### config.mk
export PLATFORM = asap7
export DESIGN_NAME = strig_capture
export DESIGN_NICKNAME = d
export VERILOG_FILES = /design/src/rtl/strig_capture.sv
export SDC_FILE = /design/constraint.sdc
export NUM_CORES = 1
export LEC_CHECK = 0
export BUFFER_PORTS_ARGS = -buffer_cell BUFx2_ASAP7_75t_R
export CAP_MARGIN = 10
export CORE_MARGIN = 1
export CORE_UTILIZATION = 49
export CORNER = TC
export CTS_CLUSTER_SIZE = 8
export DETAILED_ROUTE_END_ITERATION = 6
export PLACE_DENSITY_LB_ADDON = 0.25
export SYNTH_ARGS = -nofsm -noshare
export SYNTH_HDL_FRONTEND = slang
export SYNTH_SLANG_ARGS = --single-unit
export TNS_END_PERCENT = 30
### constraint.sdc
# times in ps, capacitances in fF
create_clock -name adcclk -period 400 [get_ports adcclk]
set_clock_uncertainty 20 [all_clocks]
set_input_delay 60 -clock adcclk [delete_from_list [all_inputs] [get_ports adcclk]]
set_output_delay 60 -clock adcclk [all_outputs]
set_load 10 [all_outputs]
### src/rtl/strig_capture.sv
// strig_capture: self-triggered ADC window capture with a circular pre-trigger history buffer.
// Defining STRIG_CAP_HDR_EN prefixes each window with a header word carrying the latched tcount.
module strig_capture #(
   parameter int unsigned WINLEN  = 32,
   parameter int unsigned PRETRIG = 8,
   parameter int unsigned BBITS   = 6
) (
   input  logic               adcclk,
   input  logic               adcrst_n,
   input  logic signed [15:0] data,
   input  logic               trig,
   input  logic [9:0]         tcount,
   input  logic               inhibit,
   output logic [15:0]        dout,
   output logic               dvalid,
   input  logic               dready,
   output logic               dlast,
   output logic               busy,
   output logic [9:0]         lost
);

`ifdef STRIG_CAP_HDR_EN
   localparam int unsigned HDR = 1;
`else
   localparam int unsigned HDR = 0;
`endif

   localparam int unsigned CW = BBITS + 2;

   localparam logic [1:0] S_IDLE  = 2'd0;
   localparam logic [1:0] S_POST  = 2'd1;
   localparam logic [1:0] S_SEND  = 2'd2;
   localparam logic [1:0] S_REARM = 2'd3;

   localparam logic [CW-1:0]    ONE     = CW'(1);
   localparam logic [CW-1:0]    POST_N  = CW'(WINLEN - PRETRIG);
   localparam logic [CW-1:0]    PRE_N   = CW'(PRETRIG);
   localparam logic [CW-1:0]    WORDS_N = CW'(WINLEN + HDR);
   localparam logic [BBITS-1:0] PRE_OFF = BBITS'(PRETRIG);
   localparam logic [BBITS-1:0] PTR_ONE = BBITS'(1);

   logic [15:0]      mem [0:(2**BBITS)-1];
   logic [1:0]       state;
   logic [CW-1:0]    cnt;
   logic [BBITS-1:0] wptr;
   logic [BBITS-1:0] rptr;
   logic             we;
   logic             load;
   logic             xfer;
   logic             accept;
   logic [15:0]      word;
   logic             rd_adv;

   assign busy   = (state != S_IDLE);
   assign xfer   = dvalid && dready;
   assign accept = (state == S_IDLE) && trig && !inhibit;
   // cnt doubles as the index of the next word to present while in SEND
   assign load   = (state == S_SEND) && (cnt < WORDS_N) && (!dvalid || dready);

   // The trig-cycle sample is written in IDLE, so POST stops writing once the
   // post-trigger count is reached; this keeps sample 0 intact when WINLEN == 2^BBITS.
   always_comb begin
      we = 1'b0;
      case (state)
         S_POST:  we = (cnt < POST_N);
         S_SEND:  we = 1'b0;
         default: we = 1'b1;
      endcase
   end

   always_ff @(posedge adcclk) begin
      if (we) mem[wptr] <= data;
   end

`ifdef STRIG_CAP_HDR_EN
   logic [9:0] tlatch;

   always_ff @(posedge adcclk or negedge adcrst_n) begin
      if (!adcrst_n)   tlatch <= '0;
      else if (accept) tlatch <= tcount;
   end

   assign word   = (cnt == '0) ? {4'hA, 2'b00, tlatch} : mem[rptr];
   assign rd_adv = (cnt != '0);
`else
   // tcount only feeds the header word
   logic unused_tcount;
   assign unused_tcount = ^tcount;
   assign word   = mem[rptr];
   assign rd_adv = 1'b1;
`endif

   always_ff @(posedge adcclk or negedge adcrst_n) begin
      if (!adcrst_n) begin
         state  <= S_REARM;
         cnt    <= '0;
         wptr   <= '0;
         rptr   <= '0;
         dout   <= '0;
         dvalid <= 1'b0;
         dlast  <= 1'b0;
         lost   <= '0;
      end else begin
         if (trig && (state != S_IDLE)) lost <= lost + 10'd1;
         if (we) wptr <= wptr + PTR_ONE;
         case (state)
            S_IDLE: begin
               if (accept) begin
                  state <= S_POST;
                  cnt   <= ONE;
                  rptr  <= wptr - PRE_OFF;
               end
            end
            S_POST: begin
               cnt <= cnt + ONE;
               if ((cnt + ONE) >= POST_N) begin
                  state <= S_SEND;
                  cnt   <= '0;
               end
            end
            S_SEND: begin
               if (load) begin
                  dout   <= word;
                  dvalid <= 1'b1;
                  dlast  <= (cnt == (WORDS_N - ONE));
                  cnt    <= cnt + ONE;
                  if (rd_adv) rptr <= rptr + PTR_ONE;
               end else if (xfer) begin
                  dvalid <= 1'b0;
               end
               if (xfer && dlast) begin
                  state <= S_REARM;
                  cnt   <= '0;
                  dlast <= 1'b0;
               end
            end
            S_REARM: begin
               cnt <= cnt + ONE;
               if ((cnt + ONE) >= PRE_N) begin
                  state <= S_IDLE;
                  cnt   <= '0;
               end
            end
         endcase
      end
   end

endmodule

* Word level (Yosys, flattened, before mapping)
Memories as Yosys holds them, arrays and structs flattened. A register that Yosys moved wholly into a read port is not among the register bits. Index checks and enable logic that the tools add are counted.
Word-level totals: bits in writable memories 1024, memories 1, register bits after elaboration 34
Memory list:
- mem | words 64, bits a word 16, read ports 1, clocked after memory_dff 1, wr ports 1, RTL line 42 | logic [15:0] mem [0:(2**BBITS)-1];
Operators by class: $add $sub $neg 5, reduce and logical (&&, ||, !) cells 22, eq/ne operators 10, magnitude comparators 4, multiplexer cells 21
Operators by type and width (count):
- two-way mux 8 bit | 5
- one-hot mux 8 bit (4 select lines) | 1
- adder 6 x 1 -> 6 bit, second input constant | 2
- two-way mux 6 bit | 2
- one-hot mux 6 bit (2 select lines) | 1
- adder 10 x 1 -> 10 bit, second input constant | 1
- adder 8 x 1 -> 8 bit, second input constant | 1
- equality test 8 x 5 -> 1 bit, second input constant | 1
- >= comparator 8 x 4 -> 1 bit, second input constant | 1
- >= comparator 8 x 5 -> 1 bit, second input constant | 1
- < comparator 8 x 5 -> 1 bit, second input constant | 1
- < comparator 8 x 6 -> 1 bit, second input constant | 1
- two-way mux 2 bit | 4
- != test 2 bit, second input constant | 4
- one-hot mux 2 bit (4 select lines) | 1
- AND reduction 2 bit | 4
- nonzero test 2 bit | 4
- logical AND 1 bit | 7
- two-way mux 1 bit | 6
- subtractor 6 x 4 -> 6 bit, second input constant | 1
- equality test 2 bit, second input constant | 2
- AND reduction 4 bit | 1
- zero test 1 bit | 3
- != test 3 x 2 -> 1 bit, second input constant | 1
- 6 further kinds | 6

* Longest topological paths before layout
Gate-level depths: netlist (run 1).
depth in word-level cells 6, depth in mapped cells 11, gate-level depth less buffers 7

* Worst setup path after synthesis (run 1)
OpenSTA, ideal clock, no wires.
kind flip-flop to flip-flop, start point reg cnt[7], end point mem mem[42][12], period minus slack after synthesis 370.0 ps, path slack 30.0 ps, data arrival time 332.1 ps, stages on the path, launching flop included 11, cell sequence DFFASRHQNx1 > AND3x1 > AO31x2 > AND2x4 > AND3x1 > BUFx3 > BUFx3 > NAND2x2 > BUFx3 > NAND2x1 > OA21x2
Between the ends: longest elaborated chain between the ends 4
Ends and longest elaborated chain:
- start: declaration | RTL line 44 | logic [CW-1:0] cnt;
- start signal: assignment | RTL line 115 | cnt <= cnt + ONE;
- start signal: assignment | RTL line 126 | cnt <= cnt + ONE;
- start signal: assignment | RTL line 138 | cnt <= cnt + ONE;
- < comparator 8 x 5 -> 1 bit | RTL line 65 | S_POST: we = (cnt < POST_N);
- one-hot mux 1 bit (2 select lines) | RTL line 64 | case (state)
- two-way mux 1 bit | RTL line 72 | if (we) mem[wptr] <= data;
- two-way mux 1 bit (not written as such) | RTL line 72
- end: declaration | RTL line 42
Every way passes these cells.

==> tab_implementation.tex, run 1 <==
\begin{tabular}{lr}
\hline
Metric & Value \\
\hline
\multicolumn{2}{l}{\textbf{Placement}} \\
Final estimated routing congestion in global placement & 0.5966 \\
Detailed placement HPWL & 11.17 mm \\
Area of placed instances & 730.7 sq um \\
IO Port Bufs & 49 \\
\multicolumn{2}{l}{\textbf{Timing}} \\
Maximum achievable frequency & 2363 MHz \\
Pins over their slew limit & 0 \\
Final period demand of the worst path & 423.2 ps \\
Worst slew slack as a fraction of its limit & 38.18\% \\
Number of failing setup endpoints in the final timing report & 16 \\
Post-route fraction of the period consumed by the critical path & 105.8\% \\
Hold violation count in the final report & 0 \\
Setup repair after global routing missed its margin & true \\
Tightest Pin Transition & 197.8 ps \\
Final worst-path setup slack & -23.19 ps \\
\multicolumn{2}{l}{\textbf{Pwr}} \\
Leakage power & 933.2 nW \\
Power per unit of standard cell area & 9453 nW/um\^{}2 \\
Gate power share & 2.2\% \\
Portion of total power attributed to the clock network & 55.7\% \\
Internal power of the cells & 5.920 mW \\
Largest vdd supply drop & 5930 uV \\
Power dissipated by switching net loads & 1.674 mW \\
Fraction of power consumed by sequential logic & 42.2\% \\
Share of total power consumed by net switching & 22.04\% \\
\multicolumn{2}{l}{\textbf{Floorplanning}} \\
Core Region & 1458 sq um \\
Number of ports placed on the die boundary & 60 \\
Die height & 40.33 microns \\
Initial Utilization & 49.39\% \\
Number of cell rows & 141 \\
Die Outline Area & 1626 sq um \\
X dimension of the die & 40.33 microns \\
\multicolumn{2}{l}{\textbf{Setup path}} \\
Required time of the worst setup path & 494 ps \\
Worst path bufs/invs & 3 \\
Endpoint class of the critical path & flop \\
Crit path launch type & flop \\
Slowest cell on the critical path & DFFASRHQNx1\_ASAP7\_75t\_R \\
Worst setup path category & flop to flop \\
Family with the most delay on the worst path & compound AO/OA/AOI/OAI gates \\
Largest driver fanout on the critical path & 25 \\
Worst-path cell chain & BUFx3 -> BUFx12f -> BUFx16f -> NAND2x1 -> OA211x2 -> OR4x1 -> AO22x1 -> OR4x1 -> OA211x2 \\
Largest incremental delay on the critical path & 65 ps \\
Worst EP arrival & 517 ps \\
\multicolumn{2}{l}{\textbf{Detailed routing}} \\
M2 wire length & 6.878 mm \\
Number of remaining DRC errors & 0 \\
Detailed-routed wire length on M4 & 2.226 mm \\
Via count & 50520 \\
Number of DRC violations after detailed-routing iteration 0 & 1168 \\
Via/cell ratio & 8.175 \\
Number of antenna-violating nets in the routed design & 0 \\
Routed M3 length & 8.559 mm \\
Number of search-and-repair iterations in the first detailed-routing pass & 4 \\
Total Routed Length & 18.08 mm \\
Average detailed-routed wire length per instance & 2.925 microns \\
Top Layer Used & M6 \\
\multicolumn{2}{l}{\textbf{Cells and area}} \\
Fin area & 803.4 sq um \\
Final-stage net count & 5824 \\
Most common cell after layout, fill and taps aside & DFFHQNx1\_ASAP7\_75t\_R \\
Filler cell count & 7289 \\
Antenna diode count & 0 \\
Fraction of layout cells with a size suffix above 1 & 26.55\% \\
Leading cell types in the layout, fill and taps excluded & 1024 x DFFHQNx1\_ASAP7\_75t\_R, 867 x AO21x1\_ASAP7\_75t\_R, 820 x NOR2x1\_ASAP7\_75t\_R \\
Flip-flop and latch area & 317.6 sq um \\
Final core utilization & 55.12\% \\
Area growth syn-to-layout & 11.60\% \\
Multi-input logic area & 342.0 sq um \\
\multicolumn{2}{l}{\textbf{Synth}} \\
Ys async rst share & 4.655\% \\
Synth warnings & 1 \\
Number of synthesized register bits & 1074 \\
Cell count after synthesis & 5668 \\
Primary FF master, synth & DFFHQNx1\_ASAP7\_75t\_R \\
Portion of the post-synthesis area used by sequential elements & 44.11\% \\
Area share of the largest cell type after synthesis & 41.48\% \\
Post-synthesis instance area & 719.9 sq um \\
Count of different cell masters after synthesis & 42 \\
Average size of a mapped cell & 0.1270 sq um \\
Cell type with the highest aggregate area in the netlist & DFFHQNx1\_ASAP7\_75t\_R \\
Cell types with the largest area share after synthesis & DFFHQNx1\_ASAP7\_75t\_R 41\%, AO21x1\_ASAP7\_75t\_R 11\%, NOR2x1\_ASAP7\_75t\_R 10\% \\
\multicolumn{2}{l}{\textbf{Global route}} \\
Global-route wire length before repair & 25.83 mm \\
Via count of the first global-routing pass & 43550 \\
GRT Residual Overflow & 0 \\
Largest net degree at the start of global routing & 82 \\
GRT Overall Usage & 12.89\% \\
\multicolumn{2}{l}{\textbf{Outcome}} \\
Violated checks & negative setup slack \\
Result of the run & finished, violations left \\
\multicolumn{2}{l}{\textbf{Clock network}} \\
Buffer depth of the longest clock path & 3 \\
Root Driver & BUFx8\_ASAP7\_75t\_R \\
CTS tree & built \\
Skew-Pair Late Insertion Delay & 128 ps \\
Clock-pin transition on the worst setup and hold timing paths & 10 ps \\
Total clock sinks & 1074 \\
Cts bufs inserted & 152 \\
Number of levels in the clock H-tree & 4 \\
\multicolumn{2}{l}{\textbf{Min path}} \\
Hold WC Path Type & input pin to flop \\
\multicolumn{2}{l}{\textbf{Run}} \\
Max-cap violation count & 0 \\
\hline
\end{tabular}
## repair_timing
action / CTS / global route
hold buffers: 54 / 0
endpoints found under the setup margin: 72 / 63
gates cloned: 13 / 15
setup buffers: 9 / 18
endpoints found under the hold margin: 333 / 0
pin swaps: 4 / 37
resized for setup: 56 / 68
## through the flow
step	total power [mW]	hold slack (ps)	std cells	setup WS (ps)	setup TNS (ps)
after floorplan	3.388	13.33	5717	29.98	0
after global placement	3.424	44.95	5884	-27.81	-154.4
after detailed placement	3.425	45.10	5884	-27.01	-174.3
after CTS	7.611	1.340	6148	-14.45	-161.7
after global routing	7.737	8.356	6180	-22.54	-270.5
final	7.595	12.95	6180	-23.19	-259.8
## flip-flops by register name, indices dropped and copies added, names as in the netlist, 2 cells and up
name	cells
cnt	8
dout	16
lost	10
mem	1024
rptr	6
state	2
wptr	6
## tightest hold or removal path: stages
cell                delay (ps)
BUFx2_ASAP7_75t_R           15
BUFx2_ASAP7_75t_R           17
BUFx2_ASAP7_75t_R           34
AO21x1_ASAP7_75t_R          34
## kinds of logic after synthesis
group	Yosys count	synth area share, %
flip-flops	1074	44.11
XOR/XNOR	15	0.3362
other	1	0.006076
AND/OR/NAND/NOR	1838	22.67
buffers and inverters	1015	8.492
AO/OA/AOI/OAI	1725	24.38
## cells in the mapped netlist, types with 4 or more instances
library cell / count
OR2x2_ASAP7_75t_R: 15
BUFx2_ASAP7_75t_R: 450
OA211x2_ASAP7_75t_R: 455
AND2x2_ASAP7_75t_R: 76
AND4x1_ASAP7_75t_R: 6
OA33x2_ASAP7_75t_R: 42
OAI21x1_ASAP7_75t_R: 13
DFFHQNx1_ASAP7_75t_R: 1024
AO33x2_ASAP7_75t_R: 36
NAND2x1_ASAP7_75t_R: 765
AO22x1_ASAP7_75t_R: 16
INVx1_ASAP7_75t_R: 492
NOR2x1_ASAP7_75t_R: 820
BUFx3_ASAP7_75t_R: 61
BUFx6f_ASAP7_75t_R: 6
AND3x1_ASAP7_75t_R: 25
DFFASRHQNx1_ASAP7_75t_R: 50
BUFx4f_ASAP7_75t_R: 4
AO32x1_ASAP7_75t_R: 9
AOI21x1_ASAP7_75t_R: 11
XNOR2x2_ASAP7_75t_R: 13
AO21x1_ASAP7_75t_R: 867
AO221x1_ASAP7_75t_R: 16
OR5x1_ASAP7_75t_R: 17
OA21x2_ASAP7_75t_R: 253
OR4x1_ASAP7_75t_R: 62
OR3x1_ASAP7_75t_R: 39
## per-layer routing
metal,GRT usage (%),vias to the layer above
M3,25.75,3071
M2,31.07,28150
M4,3.881,323
M7,0,-
M1,-,18970
M6,0,0
M5,2.384,2
## path summary, 6_finish.rpt
check                      startpoint    endpoint  slack, ps  cells after the start
min                           data[3]  mem[52][3]         13                      4
min reg2reg                mem[55][9]  mem[55][9]         46                      2
max reg2reg                   rptr[0]     dout[2]        -23                      9
max in group asynchronous    adcrst_n    state[1]        237                      7
min in group asynchronous    adcrst_n      cnt[0]         17                      7
max                           rptr[0]     dout[2]        -23                      9
## power by group through the flow
stage	clock network [mW]	registers, mW	logic [mW]
after global placement	0	3.27	0.155
after detailed placement	0	3.27	0.156
after CTS	4.24	3.20	0.167
after global routing	4.36	3.20	0.174
final	4.23	3.20	0.166
after floorplan	0	3.27	0.120
## layout make-up
type | count | share of cell area, %
repair inverters | 3 | 0.04719
repair buffers | 440 | 6.617
tie cells | 50 | 0.2722
flip-flops and latches | 1074 | 39.53
inverters | 494 | 2.717
clock inverters | 16 | 0.7350
clock buffers | 172 | 6.232
well taps | 353 | 1.281
multi-input cells | 3578 | 42.57
No activity file was read; power rests on OpenSTA's default activity.
==> run 2: changes to the inputs <==
--- a/config.mk
+++ b/config.mk
@@ -12,7 +12,8 @@
 export CORNER = TC
 export CTS_CLUSTER_SIZE = 8
 export DETAILED_ROUTE_END_ITERATION = 6
-export PLACE_DENSITY_LB_ADDON = 0.25
+export PLACE_DENSITY = 0.65
+export SKIP_LAST_GASP = 1
 export SYNTH_ARGS = -nofsm -noshare
 export SYNTH_HDL_FRONTEND = slang
 export SYNTH_SLANG_ARGS = --single-unit
==> run 2 against run 1 <==
- the flow still finishes with violations (negative setup slack)
- utilization grew 0.12 points
- fmax rose by 1.7%
- non-clock buffer count up 32
- critical path depth stayed put
- sequential power is essentially flat
- clock-buffer cell count grew 5
- global-route usage fell by 0.23 points
- cell count rose by 0.44%
- routed wire length increased by 0.42%
- clock power decreased by 1%
- total power decreased by 0.70%
- sequential cell count stayed put
- largest cell class unchanged
- highest routed layer unchanged
==> tab_implementation.tex, run 2 (synthesis results as in run 1) <==
\begin{tabular}{lr}
\hline
Metric & Value \\
\hline
\multicolumn{2}{l}{\textbf{Pwr}} \\
Power after layout & 7.542 mW (was 7.595 mW) \\
Portion of total power attributed to the clock network & 55.3\% (was 55.7\%) \\
Power per unit of standard cell area & 9366 nW/um\^{}2 (was 9453 nW/um\^{}2) \\
Power dissipated by switching net loads & 1.579 mW (was 1.674 mW) \\
Largest vdd supply drop & 5054 uV (was 5930 uV) \\
Leakage power & 944.0 nW (was 933.2 nW) \\
Fraction of power consumed by sequential logic & 42.5\% (was 42.2\%) \\
Internal power of the cells & 5.962 mW (was 5.920 mW) \\
Gate power share & 2.2\% (about the same) \\
Share of total power consumed by net switching & 20.94\% (was 22.04\%) \\
\multicolumn{2}{l}{\textbf{Outcome}} \\
Result of the run & finished, violations left (unchanged) \\
Violated checks & negative setup slack (unchanged) \\
\multicolumn{2}{l}{\textbf{Floorplanning}} \\
Number of cell rows & 141 (unchanged) \\
Core Region & 1458 sq um (unchanged) \\
Number of ports placed on the die boundary & 60 (unchanged) \\
Initial Utilization & 49.39\% (unchanged) \\
Die height & 40.33 microns (unchanged) \\
X dimension of the die & 40.33 microns (unchanged) \\
Die Outline Area & 1626 sq um (unchanged) \\
\multicolumn{2}{l}{\textbf{Cells and area}} \\
Top register by number of flip-flops & mem (unchanged) \\
Most common cell after layout, fill and taps aside & DFFHQNx1\_ASAP7\_75t\_R (unchanged) \\
Fraction of layout cells with a size suffix above 1 & 26.79\% (was 26.55\%) \\
Filler cell count & 7229 (was 7289) \\
Leading cell types in the layout, fill and taps excluded & 1024 x DFFHQNx1\_ASAP7\_75t\_R, 867 x AO21x1\_ASAP7\_75t\_R, 819 x NOR2x1\_ASAP7\_75t\_R (was 1024 x DFFHQNx1\_ASAP7\_75t\_R, 867 x AO21x1\_ASAP7\_75t\_R, 820 x NOR2x1\_ASAP7\_75t\_R) \\
Post-layout instance count excluding filler cells & 6207 (was 6180) \\
Final-stage net count & 5853 (was 5824) \\
Antenna diode count & 0 (unchanged) \\
Area growth syn-to-layout & 11.85\% (was 11.60\%) \\
Max FFs per register & 1024 (unchanged) \\
Registers with the most flip-flops & mem: 1024 flops, dout: 16 flops, lost: 10 flops (unchanged) \\
\multicolumn{2}{l}{\textbf{Run}} \\
Max-cap violation count & 0 (unchanged) \\
\multicolumn{2}{l}{\textbf{Timing}} \\
Post-route fraction of the period consumed by the critical path & 104.0\% (was 105.8\%) \\
Worst slew slack as a fraction of its limit & 28.96\% (was 38.18\%) \\
Hold violation count in the final report & 0 (unchanged) \\
Setup repair after global routing missed its margin & true (unchanged) \\
Pins over their slew limit & 0 (unchanged) \\
Tightest Pin Transition & 227.3 ps (was 197.8 ps) \\
Final worst-path setup slack & -16.01 ps (was -23.19 ps) \\
Setup\_tns & -113.1 ps (was -259.8 ps) \\
Maximum achievable frequency & 2404 MHz (was 2363 MHz) \\
Final period demand of the worst path & 416.0 ps (was 423.2 ps) \\
Number of failing setup endpoints in the final timing report & 31 (was 16) \\
\multicolumn{2}{l}{\textbf{Detailed routing}} \\
Number of search-and-repair iterations in the first detailed-routing pass & 6 (was 4) \\
Via/cell ratio & 8.156 (was 8.175) \\
Number of remaining DRC errors & 0 (unchanged) \\
Total Routed Length & 18.15 mm (was 18.08 mm) \\
Average detailed-routed wire length per instance & 2.925 microns (about the same) \\
Number of DRC violations after detailed-routing iteration 0 & 1309 (was 1168) \\
Number of antenna-violating nets in the routed design & 0 (unchanged) \\
Via count & 50620 (was 50520) \\
\multicolumn{2}{l}{\textbf{Clock network}} \\
Clock-pin transition on the worst setup and hold timing paths & 10 ps (about the same) \\
Number of levels in the clock H-tree & 4 (unchanged) \\
Cts bufs inserted & 152 (unchanged) \\
Buffer depth of the longest clock path & 3 (unchanged) \\
Root Driver & BUFx8\_ASAP7\_75t\_R (unchanged) \\
Skew-Pair Late Insertion Delay & 124 ps (was 128 ps) \\
Total clock sinks & 1074 (unchanged) \\
CTS tree & built (unchanged) \\
\multicolumn{2}{l}{\textbf{Global route}} \\
Largest net degree at the start of global routing & 72 (was 82) \\
Global-route wire length before repair & 25.37 mm (was 25.83 mm) \\
Via count of the first global-routing pass & 42400 (was 43550) \\
GRT Residual Overflow & 0 (unchanged) \\
GRT Overall Usage & 12.66\% (was 12.89\%) \\
\multicolumn{2}{l}{\textbf{Setup path}} \\
Slowest cell on the critical path & DFFASRHQNx1\_ASAP7\_75t\_R (unchanged) \\
Worst-path cell chain & BUFx6f -> INVx11 -> BUFx16f -> NAND2x1 -> OA211x2 -> OR4x1 -> AO21x1 -> OR4x1 -> OA211x2 (was BUFx3 -> BUFx12f -> BUFx16f -> NAND2x1 -> OA211x2 -> OR4x1 -> AO22x1 -> OR4x1 -> OA211x2) \\
Required time of the worst setup path & 489 ps (was 494 ps) \\
Worst path bufs/invs & 3 (unchanged) \\
Family with the most delay on the worst path & compound AO/OA/AOI/OAI gates (unchanged) \\
Worst EP arrival & 505 ps (was 517 ps) \\
Worst setup path category & flop to flop (unchanged) \\
Largest incremental delay on the critical path & 67 ps (was 65 ps) \\
Largest driver fanout on the critical path & 24 (was 25) \\
Endpoint class of the critical path & flop (unchanged) \\
Crit path launch type & flop (unchanged) \\
\multicolumn{2}{l}{\textbf{Placement}} \\
Detailed placement HPWL & 11.45 mm (was 11.17 mm) \\
Final estimated routing congestion in global placement & 0.5950 (was 0.5966) \\
Cell count after placement & 5910 (was 5884) \\
IO Port Bufs & 49 (unchanged) \\
\multicolumn{2}{l}{\textbf{Min path}} \\
Hold WC Path Type & input pin to flop (unchanged) \\
\hline
\end{tabular}
[run 2: worst reg2reg max path: stages (launching register included)]
cell,delay [ps]
DFFASRHQNx1_ASAP7_75t_R,67
BUFx6f_ASAP7_75t_R,33
INVx11_ASAP7_75t_R,21
BUFx16f_ASAP7_75t_R,31
NAND2x1_ASAP7_75t_R,30
OA211x2_ASAP7_75t_R,38
OR4x1_ASAP7_75t_R,42
AO21x1_ASAP7_75t_R,29
OR4x1_ASAP7_75t_R,50
OA211x2_ASAP7_75t_R,44
[run 2: final cells by class]
| type | instances | area [sq um] | share of cell area [%] |
|---|---|---|---|
| Clock buffer | 177 | 51.67 | 6.417 |
| Clock inverter | 9 | 2.027 | 0.2517 |
| Inverter | 494 | 21.81 | 2.709 |
| Multi-Input combinational cell | 3578 | 341.8 | 42.45 |
| Sequential cell | 1074 | 317.6 | 39.44 |
| Tap cell | 353 | 10.29 | 1.278 |
| Tie cell | 50 | 2.187 | 0.2716 |
| Timing Repair Buffer | 472 | 57.88 | 7.189 |
[run 2: per-stage QoR]
stage	setup WS (ps)	util [%]	hold WS [ps]	area, sq um
final	-16.01	55.24	11.21	805.2
after global routing	-15.85	55.24	4.166	805.2
after CTS	-5.634	54.37	0.5716	792.5
after detailed placement	-19.33	50.30	44.43	733.2
after global placement	-17.78	50.30	44.73	733.2
after floorplan	29.98	-	13.33	722.0
[run 2: final timing paths]
check,cells past startpoint,from,slack [ps],to
max in group asynchronous,7,adcrst_n,243,dlast
min in group asynchronous,7,adcrst_n,18,cnt[4]
worst min register to register,2,mem[50][11],45,mem[50][11]
worst max-delay path,9,rptr[0],-16,dout[2]
worst max register to register,9,rptr[0],-16,dout[2]
worst min-delay path,3,data[15],11,mem[63][15]
[run 2: timing repair]
item	in CTS	in global routing
setup endpoints to repair	27	70
setup buffers	9	28
hold endpoints to repair	318	0
pin swaps	5	30
gates cloned	0	30
gates resized for setup	26	100
hold buffers	44	0
[run 2: layer usage]
metal / share of wire [%] / wire length, microns / GRT usage (%)
M7: 0 / 0 / 0
M2: 40 / 7200 / 32.18
M4: 13 / 2272 / 3.526
M5: 1.9 / 350 / 2.196
M3: 46 / 8323 / 24.25
M6: 0.033 / 6 / 0
[run 2: power groups by stage]
stage	registers [mW]	clock network, mW	logic [mW]
finish	3.20	4.17	0.166
detailed placement	3.27	0	0.158
global route	3.20	4.31	0.172
CTS	3.20	4.19	0.167
global placement	3.27	0	0.157
floorplan	3.27	0	0.120
==> run 3: changes to the inputs <==
--- a/config.mk
+++ b/config.mk
@@ -7,12 +7,13 @@
 export LEC_CHECK = 0
 export BUFFER_PORTS_ARGS = -buffer_cell BUFx2_ASAP7_75t_R
 export CAP_MARGIN = 10
-export CORE_MARGIN = 1
+export CORE_MARGIN = 0.5
 export CORE_UTILIZATION = 49
 export CORNER = TC
 export CTS_CLUSTER_SIZE = 8
 export DETAILED_ROUTE_END_ITERATION = 6
 export PLACE_DENSITY = 0.65
+export SKIP_CTS_REPAIR_TIMING = 1
 export SKIP_LAST_GASP = 1
 export SYNTH_ARGS = -nofsm -noshare
 export SYNTH_HDL_FRONTEND = slang
==> run 3 against run 2 <==
- the run still ends with negative setup slack unresolved
- first-iteration DRC count grew 5.7%
- utilization fell by 0.85 points
- hold slack got worse by 5.4 ps
- total power down 0.75%
- register-to-register slack worse by 13 ps
- clock power is 1% lower
- cell count shrank 1.1%
- largest cell class unchanged
- highest routed layer is now M5
==> tab_implementation.tex, run 3 (synthesis results as in run 1) <==
\begin{tabular}{lr}
\hline
Metric & Value \\
\hline
\multicolumn{2}{l}{\textbf{Outcome}} \\
Result of the run & finished, violations left (unchanged) \\
Violated checks & negative setup slack (unchanged) \\
\multicolumn{2}{l}{\textbf{Setup path}} \\
Largest driver fanout on the critical path & 29 (was 24) \\
Crit path launch type & flop (unchanged) \\
Worst setup path category & flop to flop (unchanged) \\
Required time of the worst setup path & 485 ps (was 489 ps) \\
Worst EP arrival & 514 ps (was 505 ps) \\
Endpoint class of the critical path & flop (unchanged) \\
\multicolumn{2}{l}{\textbf{Timing}} \\
Final worst-path setup slack & -28.93 ps (was -16.01 ps) \\
Number of failing setup endpoints in the final timing report & 16 (was 31) \\
Pins over their slew limit & 0 (unchanged) \\
Maximum achievable frequency & 2331 MHz (was 2404 MHz) \\
Post-route fraction of the period consumed by the critical path & 107.2\% (was 104.0\%) \\
Smallest hold slack & 5.815 ps (was 11.21 ps) \\
Final period demand of the worst path & 428.9 ps (was 416.0 ps) \\
Setup\_tns & -310.9 ps (was -113.1 ps) \\
Hold violation count in the final report & 0 (unchanged) \\
Setup repair after global routing missed its margin & true (unchanged) \\
Worst slew slack as a fraction of its limit & 26.25\% (was 28.96\%) \\
Tightest Pin Transition & 236.0 ps (was 227.3 ps) \\
\multicolumn{2}{l}{\textbf{Clock network}} \\
Buffer depth of the longest clock path & 3 (unchanged) \\
Clock-pin transition on the worst setup and hold timing paths & 11 ps (was 10 ps) \\
Root Driver & BUFx8\_ASAP7\_75t\_R (unchanged) \\
Total clock sinks & 1074 (unchanged) \\
CTS tree & built (unchanged) \\
Number of levels in the clock H-tree & 4 (unchanged) \\
Skew-Pair Late Insertion Delay & 123 ps (was 124 ps) \\
Cts bufs inserted & 152 (unchanged) \\
\multicolumn{2}{l}{\textbf{Pwr}} \\
Power dissipated by switching net loads & 1.571 mW (was 1.579 mW) \\
Portion of total power attributed to the clock network & 55.1\% (was 55.3\%) \\
Share of total power consumed by net switching & 20.99\% (was 20.94\%) \\
Power per unit of standard cell area & 9442 nW/um\^{}2 (was 9366 nW/um\^{}2) \\
Largest vdd supply drop & 5613 uV (was 5054 uV) \\
Leakage power & 911.1 nW (was 944.0 nW) \\
Fraction of power consumed by sequential logic & 42.8\% (was 42.5\%) \\
Internal power of the cells & 5.913 mW (was 5.962 mW) \\
Gate power share & 2.1\% (was 2.2\%) \\
\multicolumn{2}{l}{\textbf{Placement}} \\
Area of placed instances & 732.8 sq um (was 733.2 sq um) \\
IO Port Bufs & 49 (unchanged) \\
Cell count after placement & 5906 (was 5910) \\
Detailed placement HPWL & 11.21 mm (was 11.45 mm) \\
Final estimated routing congestion in global placement & 0.5778 (was 0.5950) \\
\multicolumn{2}{l}{\textbf{Cells and area}} \\
Final core utilization & 54.39\% (was 55.24\%) \\
Final-stage net count & 5789 (was 5853) \\
Most common cell after layout, fill and taps aside & DFFHQNx1\_ASAP7\_75t\_R (unchanged) \\
Fin area & 792.8 sq um (was 805.2 sq um) \\
Antenna diode count & 0 (unchanged) \\
Max FFs per register & 1024 (unchanged) \\
Top register by number of flip-flops & mem (unchanged) \\
Flip-flop and latch area & 317.6 sq um (unchanged) \\
Area growth syn-to-layout & 10.13\% (was 11.85\%) \\
Leading cell types in the layout, fill and taps excluded & 1024 x DFFHQNx1\_ASAP7\_75t\_R, 866 x AO21x1\_ASAP7\_75t\_R, 819 x NOR2x1\_ASAP7\_75t\_R (was 1024 x DFFHQNx1\_ASAP7\_75t\_R, 867 x AO21x1\_ASAP7\_75t\_R, 819 x NOR2x1\_ASAP7\_75t\_R) \\
Registers with the most flip-flops & mem: 1024 flops, dout: 16 flops, lost: 10 flops (unchanged) \\
Filler cell count & 7201 (was 7229) \\
Post-layout instance count excluding filler cells & 6136 (was 6207) \\
Multi-input logic area & 341.4 sq um (was 341.8 sq um) \\
Fraction of layout cells with a size suffix above 1 & 25.87\% (was 26.79\%) \\
\multicolumn{2}{l}{\textbf{Detailed routing}} \\
Number of remaining DRC errors & 0 (unchanged) \\
Number of search-and-repair iterations in the first detailed-routing pass & 5 (was 6) \\
Detailed-routed wire length on M4 & 1.871 mm (was 2.272 mm) \\
Via count & 49570 (was 50620) \\
Number of DRC violations after detailed-routing iteration 0 & 1384 (was 1309) \\
Via/cell ratio & 8.078 (was 8.156) \\
Average detailed-routed wire length per instance & 2.834 microns (was 2.925 microns) \\
M2 wire length & 6.898 mm (was 7.200 mm) \\
Total Routed Length & 17.39 mm (was 18.15 mm) \\
Routed M3 length & 8.245 mm (was 8.323 mm) \\
Number of antenna-violating nets in the routed design & 0 (unchanged) \\
Top Layer Used & M5 (was M6) \\
\multicolumn{2}{l}{\textbf{Floorplanning}} \\
Number of cell rows & 141 (unchanged) \\
X dimension of the die & 39.33 microns (was 40.33 microns) \\
Die height & 39.33 microns (was 40.33 microns) \\
Core Region & 1458 sq um (unchanged) \\
Die Outline Area & 1547 sq um (was 1626 sq um) \\
Number of ports placed on the die boundary & 60 (unchanged) \\
Initial Utilization & 49.39\% (unchanged) \\
\multicolumn{2}{l}{\textbf{Global route}} \\
Global-route wire length before repair & 25.10 mm (was 25.37 mm) \\
GRT Residual Overflow & 0 (unchanged) \\
GRT Overall Usage & 13.21\% (was 12.66\%) \\
Largest net degree at the start of global routing & 87 (was 72) \\
Via count of the first global-routing pass & 42370 (was 42400) \\
\multicolumn{2}{l}{\textbf{Run}} \\
Max-cap violation count & 0 (unchanged) \\
\multicolumn{2}{l}{\textbf{Min path}} \\
Hold WC Path Type & input pin to flop (unchanged) \\
\hline
\end{tabular}
[run 3: changes by cell type in the layout (fill, tap and decap cells not counted), moves of 7 or more]
cell and change:
BUFx8_ASAP7_75t_R -7, BUFx3_ASAP7_75t_R -7, BUFx16f_ASAP7_75t_R -9, BUFx12f_ASAP7_75t_R -17, BUFx6f_ASAP7_75t_R -7, BUFx2_ASAP7_75t_R -15, BUFx4f_ASAP7_75t_R -8
[run 3: path summary, 6_finish.rpt]
path	startpoint	end	slack, ps	depth (start not counted)
setup / recovery	rptr[0]	dout[14]	-29	8
hold / removal	data[10]	mem[38][10]	6	3
setup reg to reg	rptr[0]	dout[14]	-29	8
hold reg to reg	mem[50][11]	mem[50][11]	46	2
max in group asynchronous	adcrst_n	state[0]	266	5
min in group asynchronous	adcrst_n	dvalid	13	6
[run 3: metal layers]
metal	vias to the layer above	track usage (%)
M1	18890	-
M2	27500	32.96
M3	2848	26.36
M4	324	2.982
M5	0	2.277
M6	0	0
M7	-	0
[run 3: power by group through the flow]
stage               clock [mW]  sequential, mW  combinational, mW
floorplan                    0            3.27              0.120
global placement             0            3.27              0.153
detailed placement           0            3.27              0.153
CTS                       4.15            3.20              0.153
global route              4.26            3.20              0.166
finish                    4.12            3.20              0.159
[run 3: area by class of cell]
| class | instances | area share [%] |
|---|---|---|
| Tie cell | 50 | 0.2759 |
| Multi-Input combinational cell | 3578 | 43.07 |
| Timing Repair Buffer | 408 | 5.881 |
| Sequential cell | 1074 | 40.06 |
| Clock inverter | 10 | 0.2961 |
| Inverter | 494 | 2.744 |
| Tap cell | 353 | 1.298 |
| Clock buffer | 169 | 6.382 |
[run 3: metrics by stage]
step / setup slack (ps) / power (mW)
after global placement: -16.61 / 3.421
after detailed placement: -18.52 / 3.422
after CTS: -22.53 / 7.504
final: -28.93 / 7.486
after global routing: -27.21 / 7.628
after floorplan: 29.98 / 3.388
[run 3: critical path, stage by stage, from the launching register on]
cell and delay (ps):
DFFASRHQNx1_ASAP7_75t_R 67, BUFx6f_ASAP7_75t_R 30, BUFx16f_ASAP7_75t_R 25, BUFx4_ASAP7_75t_R 63, OA211x2_ASAP7_75t_R 38, OA33x2_ASAP7_75t_R 40, AO33x2_ASAP7_75t_R 47, AND2x2_ASAP7_75t_R 24
AO221x1_ASAP7_75t_R 30
